`src/rtl/gam_learning_sequencer.sv`:
```
// gam_learning_sequencer: buffers host node patterns and feeds them to the
// GAM Memory_Layer one per READY handshake, then switches it to RECALL.
module gam_learning_sequencer #(
    parameter int NODE_W      = 128,
    parameter int NODE_COUNT  = 5,
    parameter int CLASS_COUNT = 4,
    parameter int DEPTH       = CLASS_COUNT * NODE_COUNT,
    parameter int AW          = $clog2(DEPTH + 1),
    parameter int NW          = $clog2(NODE_COUNT + 1),
    parameter int CW          = $clog2(CLASS_COUNT + 1)
) (
    input  logic              clk,
    input  logic              reset,
    input  logic              wr_en,
    input  logic [NODE_W-1:0] wr_data,
    output logic              wr_full,
    output logic [AW-1:0]     wr_count,
    input  logic [NW-1:0]     cfg_node_count,
    input  logic [CW-1:0]     cfg_class_count,
    input  logic              start,
    input  logic              clear,
    input  logic              ml_ready_wait,
    output logic [NODE_W-1:0] ml_x,
    output logic [31:0]       ml_c,
    output logic              ml_learning_done,
    output logic              ml_learning_recall,
    output logic              busy,
    output logic              done,
    output logic              err
);
    localparam int IW = (DEPTH > 1) ? $clog2(DEPTH) : 1;

    typedef enum logic [1:0] {IDLE, FEED, LAST, RECALL} state_t;

    state_t            state;
    logic [NODE_W-1:0] mem [DEPTH];
    logic [AW-1:0]     wr_ptr, rd_ptr;
    logic [NW-1:0]     node_ctr, ncfg;
    logic [CW-1:0]     class_ctr, ccfg;
    logic              rdy_s, rdy_q, first;
    logic              wr_ok, cfg_ok, start_ok, rdy_ev, last_pop;

    assign wr_count = wr_ptr - rd_ptr;
    assign wr_full  = (wr_count == AW'(DEPTH));
    assign busy     = (state == FEED) || (state == LAST);
    assign done     = (state == RECALL);

    assign wr_ok  = (state == IDLE) && !wr_full && (wr_data != '0);
    assign cfg_ok = (cfg_node_count != '0)
                 && (cfg_node_count <= NW'(NODE_COUNT))
                 && (cfg_class_count != '0)
                 && (cfg_class_count <= CW'(CLASS_COUNT));
    assign start_ok = (state == IDLE) && cfg_ok
                   && (32'(wr_count) ==
                       32'(cfg_class_count) * 32'(cfg_node_count));

    // ready is sampled once, then edge-detected against its prior sample
    assign rdy_ev   = rdy_s && (!rdy_q || first);
    assign last_pop = (class_ctr == ccfg) && (node_ctr == ncfg);

    always_ff @(posedge clk) begin
        if (wr_en && wr_ok && !clear)
            mem[wr_ptr[IW-1:0]] <= wr_data;
    end

    always_ff @(posedge clk or negedge reset) begin
        if (!reset) begin
            state              <= IDLE;
            wr_ptr             <= '0;
            rd_ptr             <= '0;
            node_ctr           <= NW'(1);
            class_ctr          <= CW'(1);
            ncfg               <= NW'(1);
            ccfg               <= CW'(1);
            rdy_s              <= 1'b0;
            rdy_q              <= 1'b0;
            first              <= 1'b0;
            ml_x               <= '0;
            ml_c               <= '0;
            ml_learning_done   <= 1'b0;
            ml_learning_recall <= 1'b0;
            err                <= 1'b0;
        end else begin
            err   <= 1'b0;
            rdy_s <= ml_ready_wait;
            rdy_q <= rdy_s;
            if (clear) begin
                // ml_x / ml_c deliberately keep their last value
                state              <= IDLE;
                wr_ptr             <= '0;
                rd_ptr             <= '0;
                node_ctr           <= NW'(1);
                class_ctr          <= CW'(1);
                first              <= 1'b0;
                ml_learning_done   <= 1'b0;
                ml_learning_recall <= 1'b0;
            end else begin
                if (wr_en) begin
                    if (wr_ok)
                        wr_ptr <= wr_ptr + AW'(1);
                    else
                        err <= 1'b1;
                end
                if (start && !start_ok)
                    err <= 1'b1;
                unique case (state)
                    IDLE: begin
                        if (start && start_ok) begin
                            state     <= FEED;
                            first     <= 1'b1;
                            ncfg      <= cfg_node_count;
                            ccfg      <= cfg_class_count;
                            node_ctr  <= NW'(1);
                            class_ctr <= CW'(1);
                        end
                    end
                    FEED: begin
                        first <= 1'b0;
                        if (rdy_ev) begin
                            ml_x   <= mem[rd_ptr[IW-1:0]];
                            ml_c   <= 32'(class_ctr);
                            rd_ptr <= rd_ptr + AW'(1);
                            if (node_ctr == ncfg) begin
                                node_ctr  <= NW'(1);
                                class_ctr <= class_ctr + CW'(1);
                            end else begin
                                node_ctr <= node_ctr + NW'(1);
                            end
                            if (last_pop) begin
                                ml_learning_done <= 1'b1;
                                state            <= LAST;
                            end
                        end
                    end
                    LAST: begin
                        if (rdy_ev) begin
                            ml_learning_done   <= 1'b0;
                            ml_learning_recall <= 1'b1;
                            state              <= RECALL;
                        end
                    end
                    RECALL: begin
                        state <= RECALL;
                    end
                    default: state <= IDLE;
                endcase
            end
        end
    end
endmodule

```
`config.mk`:
```
export PLATFORM = asap7
export DESIGN_NAME = gam_learning_sequencer
export DESIGN_NICKNAME = d
export VERILOG_FILES = /design/src/rtl/gam_learning_sequencer.sv
export SDC_FILE = /design/constraint.sdc
export NUM_CORES = 2
export LEC_CHECK = 0
export ABC_AREA = 1
export BUFFER_PORTS_ARGS = -buffer_cell BUFx2_ASAP7_75t_R
export CAP_MARGIN = 20
export CORE_ASPECT_RATIO = 0.75
export CORE_UTILIZATION = 31
export CORNER = BC
export DETAILED_ROUTE_END_ITERATION = 8
export PLACE_DENSITY = 0.52
export SYNTH_ARGS = -nofsm -noshare
export SYNTH_HDL_FRONTEND = slang
export SYNTH_SLANG_ARGS = --single-unit
```
`constraint.sdc`:
```
# times in ps, capacitances in fF
create_clock -name clk -period 610 [get_ports clk]
set_input_delay 91.5 -clock clk [delete_from_list [all_inputs] [get_ports clk]]
set_output_delay 91.5 -clock clk [all_outputs]
set_load 1 [all_outputs]
```
Yosys cells after proc, flatten, opt, wreduce, memory -nomap -nowiden
Memory sizes are Yosys's and may differ from the RTL's. A register that Yosys moved wholly into a read port is not among the register bits.
Index checks and enable logic that the tools add are counted.
- $add $sub $neg: 5
- $mul: 1
- $lt $le $gt $ge: 2
- equality and inequality tests: 12
- mux-type cells: 38
- bitwise logic cells: 1
- reduce and logical (&&, ||, !) cells: 41
- operators by type and width (cell ; number):
    nonzero test 128 bit ; 1
    2-to-1 mux 5 bit ; 6
    2-to-1 mux 3 bit ; 7
    2-to-1 mux 1 bit ; 15
    logical AND 1 bit ; 13
    one-hot mux 3 bit (2 select lines) ; 2
    AND reduction 4 bit ; 3
    nonzero test 3 bit ; 4
    adder 5 x 1 -> 5 bit, second input constant ; 2
    2-to-1 mux 2 bit ; 5
    nonzero test 2 bit ; 5
    inequality test 3 bit, second input constant ; 3
    AND reduction 3 bit ; 3
    one-hot mux 2 bit (4 select lines) ; 1
    AND reduction 2 bit ; 4
    adder 3 x 1 -> 3 bit, second input constant ; 2
    equality test 3 bit ; 2
    equality test 5 x 6 -> 1 bit ; 1
    less-or-equal comparator 3 bit, second input constant ; 2
    multiplier 3 x 3 -> 6 bit ; 1
    inequality test 3 x 2 -> 1 bit, second input constant ; 2
    equality test 5 bit, second input constant ; 1
    zero test 1 bit ; 5
    subtractor 5 bit ; 1
    6 further kinds ; 9
- register bits after elaboration: 33
- memory bits (writable): 2560
- bits of input ports: 140
- output and inout port bits: 171
- logic and storage cells: 115
- memories kept: 1
- memories (name ; depth ; bits a word ; rd ports ; clocked after memory_dff ; wr ports ; line ; source):
    mem ; 20 ; 128 ; 1 ; 1 ; 1 ; 36 ; logic [NODE_W-1:0] mem [DEPTH];

Depth between registers and ports, before layout
- depth in word-level cells: 10
- mapped depth: 23
- gate-level depth less buffers: 16

Worst setup path after synthesis
No wires, ideal clock.
- kind: reg-to-reg
- start point: register rd_ptr[0]
- end point: memory mem[11][100]
- library setup time: 15.4 ps
- arrival: 480.5 ps
- data required time: 594.6 ps
- path slack: 114.1 ps
- cell stages (with the launch flop): 23
- path buffers: 8
- clock period less this slack: 495.9 ps
- path through: DFFASRHQNx1 -> BUFx3 -> INVx1 -> BUFx2 -> BUFx2 -> BUFx2 -> BUFx2 -> NAND2x1 -> FAx1 -> INVx1 -> FAx1 -> FAx1 -> INVx1 -> AND4x1 -> AOI21x1 -> OAI21x1 -> NOR3x2 -> BUFx6f -> NAND3x1 -> BUFx2 -> BUFx2 -> NOR2x1 -> NOR2x1
- word-level cells in the longest chain between the ends: 9
- ends and longest elaborated chain (element ; line ; source):
    from (decl) ; 37 ; logic [AW-1:0] wr_ptr, rd_ptr;
    from (signal assigned) ; 122 ; rd_ptr <= rd_ptr + AW'(1);
    subtractor 5 bit ; 43 ; assign wr_count = wr_ptr - rd_ptr;
    net wr_count[3] ; 17 ; output logic [AW-1:0] wr_count,
    equality test 5 bit ; 44 ; assign wr_full = (wr_count == AW'(DEPTH));
    zero test 1 bit ; 48 ; assign wr_ok = (state == IDLE) && !wr_full && (wr_data != '0);
    logical AND 1 bit (2 in series) ; 48 ;
    logical AND 1 bit (2 in series) ; 62 ; if (wr_en && wr_ok && !clear)
    2-to-1 mux 1 bit ; 62 ;
    2-to-1 mux 1 bit (not written as such) ; 63 ; mem[wr_ptr[IW-1:0]] <= wr_data;
    to (decl) ; 36 ;
The timed path passes the listed nets, and every way through them passes these cells.

Worst setup path after layout
- start point: register rd_ptr[0]
- end point: memory mem[3][92]
- word-level cells in the longest chain between the ends: 9
- ends and longest elaborated chain (element ; line):
    subtractor 5 bit ; 43
    equality test 5 bit ; 44
    zero test 1 bit ; 48
    logical AND 1 bit (2 in series) ; 48
    logical AND 1 bit (2 in series) ; 62
    2-to-1 mux 1 bit ; 62
    2-to-1 mux 1 bit (not written as such) ; 63
Every way passes these cells.

==> results.py <==
metrics = {
    "sta": {
        "relSlewSlack": 0.00903,
        "worst_pin_slew_ps": 317,
        "finalMaxSlewViolations": 0,
        "finalSetupViolCount": 0,
        "rsz0062_at_grt": "false",
        "fin_tns_setup_ps": 0,
        "timing.final.crit_period_ps": 542,
        "fin_worst_skew_ps": 10.7,
        "finalCritPeriodShare": 0.888,
        "final-hold-violation-count": 0,
        "max_clock_freq_mhz": 1850,
        "post-route-worst-setup-slack_ps": 68.2,
        "fin_hold_ws_ps": 32.9,
    },
    "route": {
        "drtAntennaViolNets": 0,
        "wl_um": 66200,
        "first_iter_violations": 2301,
        "via_per_inst": 8.27,
        "num_vias": 150000,
        "drt-pass1-iter-count": 7,
        "post-route-drc-count": 0,
        "routed_wire_length_per_instance_um": 3.65,
    },
    "synthesis": {
        "ys_async_sr_fraction": 0.0592,
        "synth_ff_type": "DFFHQNx1_ASAP7_75t_R",
        "count_of_unique_library_cells_instantiated_by_yosys": 40,
        "ys_warn_count": 1,
        "yosysSeqAreaShare": 0.389,
        "mappedNetlistArea_sq_um": 2080,
        "yosys_register_bits": 2721,
        "post_synth.cell_area_avg_sq_um": 0.122,
        "synthesis.instances": 17100,
    },
    "clock_tree": {
        "clkTransAtPathRegs_ps": 16,
        "htreeDepth": 4,
        "max-clock-path-buffers": 4,
        "clock_tree.root_cell": "BUFx24_ASAP7_75t_R",
        "worst_skew_pair.late_latency_ps": 113,
        "cts_inserted_buffers": 147,
        "clock-sinks": 2721,
        "clock_tree_from_tritoncts": "done",
    },
    "worst_setup_path": {
        "timing.critical_path.mode_cell": "FAx1_ASAP7_75t_R",
        "path_buf_inv": 5,
        "reg2reg_depth": 17,
        "worst_setup_path_start_kind": "flip-flop",
        "cell_with_the_largest_stage_delay_on_the_worst_path": "FAx1_ASAP7_75t_R",
        "critPathCaptureType": "flip-flop",
        "type_of_the_worst_setup_path": "flip-flop to flip-flop",
        "cp.required_ps": 715,
        "crit_path_max_incr_delay_ps": 81,
        "cp-startpoint": "rd_ptr[0]$_DFFE_PN0P_",
        "data_arrival_at_the_endpoint_of_the_critical_path_ps": 647,
        "timing.critical_path.fanout_max": 16,
        "rr_startpoint": "rd_ptr[0]$_DFFE_PN0P_",
        "crit_path_cell_trace": "INVx3 > NAND2x1 > FAx1 > INVx1 > FAx1 > FAx1 > INVx1 > AND4x1 > AOI21x1 > OAI21x1 > NOR2x2 > NAND2x2 > NOR2x2 > BUFx6f > BUFx6f > AOI21x1 > NOR2x1",
        "worst_path_dominant_cell_family": "simple AND/OR/NAND/NOR gates",
        "rr_endpoint": "mem[3][92]$_DFFE_PP_",
        "setup.reg_to_reg.worst_slack_ps": 68,
    },
    "power": {
        "vdd_ir_drop_max_mv": 4.49,
        "power_per_cell_area_nw_per_um2": 8950,
        "power_leakage_uw": 1.46,
    },
    "place": {
        "placedCellCount": 17600,
        "io_buffer_count": 281,
        "gp_routability_congestion": 0.561,
        "placed_wire_length_estimate_after_detailed_placement_um": 41200,
        "dp_worst_setup_slack_ps": 65.2,
    },
    "floorplan": {
        "design.portCount": 311,
        "die-height_um": 72.9,
        "placement_rows": 262,
        "initial_utilization": 0.311,
        "die_area_sq_um": 7030,
        "die_width_um": 96.5,
        "core_sq_um": 6680,
    },
    "run_status": {
        "status": "completed",
    },
    "min_path": {
        "worstHoldPathType": "input port to flip-flop",
        "min_delay_worst_endpoint": "mem[3][85]$_DFFE_PP_",
        "hp-start": "wr_data[85]",
        "holdPathStages": 5,
    },
    "layout": {
        "area.growth.synth_to_final_pct": 5.60,
        "drive_above_1_share": 0.151,
        "fin_nets": 17200,
        "post_layout_nonfiller_instances": 18100,
        "fillerInstances": 31200,
        "insertedDiodeCount": 0,
    },
    "global_route": {
        "global_route_wire_length_before_repair_um": 90600,
        "track_usage": 0.109,
        "maximum_number_of_pins_on_one_net_before_global_route_repair": 102,
        "grt.overflow.total": 0,
        "first_global_vias": 125000,
    },
    "run": {
        "max_cap_viol_count": 0,
    },
}
==> metrics by stage <==
step	area, sq um	utilization	power (uW)
after floorplan	2080	-	12400
after global placement	2090	0.313	13300
after detailed placement	2090	0.313	13400
after CTS	2190	0.328	19700
after global routing	2190	0.328	20100
final	2190	0.328	19600
==> report_power, final <==
part / switching [uW] / total (uW) / internal [uW]
registers: 509 / 8660 / 8150
logic: 2420 / 4450 / 2030
clock network: 2640 / 6520 / 3880
total: 5570 / 19600 / 14100
==> routing by layer <==
metal / share of wire / vias to the layer above / GRT usage / wire, um
M2: 0.44 / 87300 / 0.285 / 28800
M3: 0.46 / 8226 / 0.211 / 30400
M4: 0.090 / 634 / 0.0216 / 5940
M6: 0 / 2 / 0 / 0
M1: - / 53700 / - / -
M5: 0.015 / 2 / 0.0110 / 1020
M7: 0 / - / 0 / 0
==> final cells by class <==
class,instances,area (sq um),share of cell area
clock inverter,23,3.69,0.00168
clock buffer,243,79.4,0.0362
tap,920,26.8,0.0122
timing repair buffer,1226,114,0.0521
inverter,2293,101,0.0458
tie,190,8.31,0.00379
multi-input combinational,10500,1050,0.480
sequential,2721,808,0.368
==> sequential cells by signal (all words and copies together) (netlist names) <==
name / cells
ccfg: 3
class_ctr: 3
err: 1
first: 1
mem: 2560
ml_c: 3
ml_learning_done: 1
ml_learning_recall: 1
ml_x: 128
ncfg: 3
node_ctr: 3
rd_ptr: 5
rdy_q: 1
rdy_s: 1
state: 2
wr_ptr: 5
==> cells in the mapped netlist (all sizes together), types with 2 or more instances <==
master / instances / area [sq um]
FA: 4 / 0.816
AO221: 246 / 35.9
AOI211: 17 / 2.97
DFFHQN: 2560 / 746
BUF: 1552 / 120
OAI22: 59 / 8.60
OAI21: 863 / 101
OA211: 111 / 12.9
NOR2: 4051 / 354
AOI21: 1959 / 228
AND3: 48 / 4.20
AOI22: 28 / 4.08
OA221: 22 / 5.13
AO22: 50 / 6.56
XOR2: 12 / 1.94
NAND3: 27 / 4.33
OA22: 15 / 2.19
AO32: 13 / 1.52
AO21: 1275 / 112
AND2: 29 / 2.54
DFFASRHQN: 161 / 61.0
XNOR2: 7 / 1.12
NOR3: 2 / 0.452
OA21: 854 / 87.2
OR2: 14 / 1.22
INV: 2293 / 100
NAND2: 798 / 69.9
==> cell usage in the layout, fill, tap and decap left out, types with 497 or more instances in the layout <==
master and n:
AO21x1_ASAP7_75t_R 1275, AOI21x1_ASAP7_75t_R 1959, BUFx2_ASAP7_75t_R 531, BUFx3_ASAP7_75t_R 497, DFFHQNx1_ASAP7_75t_R 2560, INVx1_ASAP7_75t_R 2284
NAND2x1_ASAP7_75t_R 796, NOR2x1_ASAP7_75t_R 4044, OA21x2_ASAP7_75t_R 854, OAI21x1_ASAP7_75t_R 863
==> worst max path at each step <==
stage | slack (ps) | to | cells after the start
finish | 68 | mem[3][92]$_DFFE_PP_ | 17
floorplan | 114 | mem[11][100]$_DFFE_PP_ | 22
global placement | 67 | mem[3][80]$_DFFE_PP_ | 15
CTS | 82 | mem[3][83]$_DFFE_PP_ | 17
global route | 46 | mem[3][98]$_DFFE_PP_ | 17
detailed placement | 65 | mem[3][80]$_DFFE_PP_ | 15
==> timing repair <==
action                                 in CTS  in global routing
endpoints found under the hold margin    1982                  0
setup buffers                               0                  0
hold buffers                              220                  0
==> worst register-to-register path, stage by stage, from the launching register on <==
cell,delay (ps)
DFFASRHQNx1_ASAP7_75t_R,50
INVx3_ASAP7_75t_R,9
NAND2x1_ASAP7_75t_R,9
FAx1_ASAP7_75t_R,18
INVx1_ASAP7_75t_R,13
FAx1_ASAP7_75t_R,22
FAx1_ASAP7_75t_R,81
INVx1_ASAP7_75t_R,18
AND4x1_ASAP7_75t_R,28
AOI21x1_ASAP7_75t_R,14
OAI21x1_ASAP7_75t_R,20
NOR2x2_ASAP7_75t_R,30
NAND2x2_ASAP7_75t_R,30
NOR2x2_ASAP7_75t_R,54
BUFx6f_ASAP7_75t_R,68
BUFx6f_ASAP7_75t_R,28
AOI21x1_ASAP7_75t_R,29
NOR2x1_ASAP7_75t_R,13
==> logic make-up (layout without fill, tap and decap cells) <==
| family | Yosys count | count (layout) | synth area share |
|---|---|---|---|
| AOI/OAI and AO/OA | 5512 | 5512 | 0.293 |
| and+or+nand+nor | 4971 | 4971 | 0.211 |
| buffers and inverters | 3845 | 3785 | 0.106 |
| DFF | 2721 | 2721 | 0.389 |
| xor gates and xnor gates | 19 | 19 | 0.00147 |
| adders and majority gates | 4 | 4 | 0.000393 |
| other | 2 | 190 | 0.0000421 |
No activity file was read; power rests on OpenSTA's default activity.
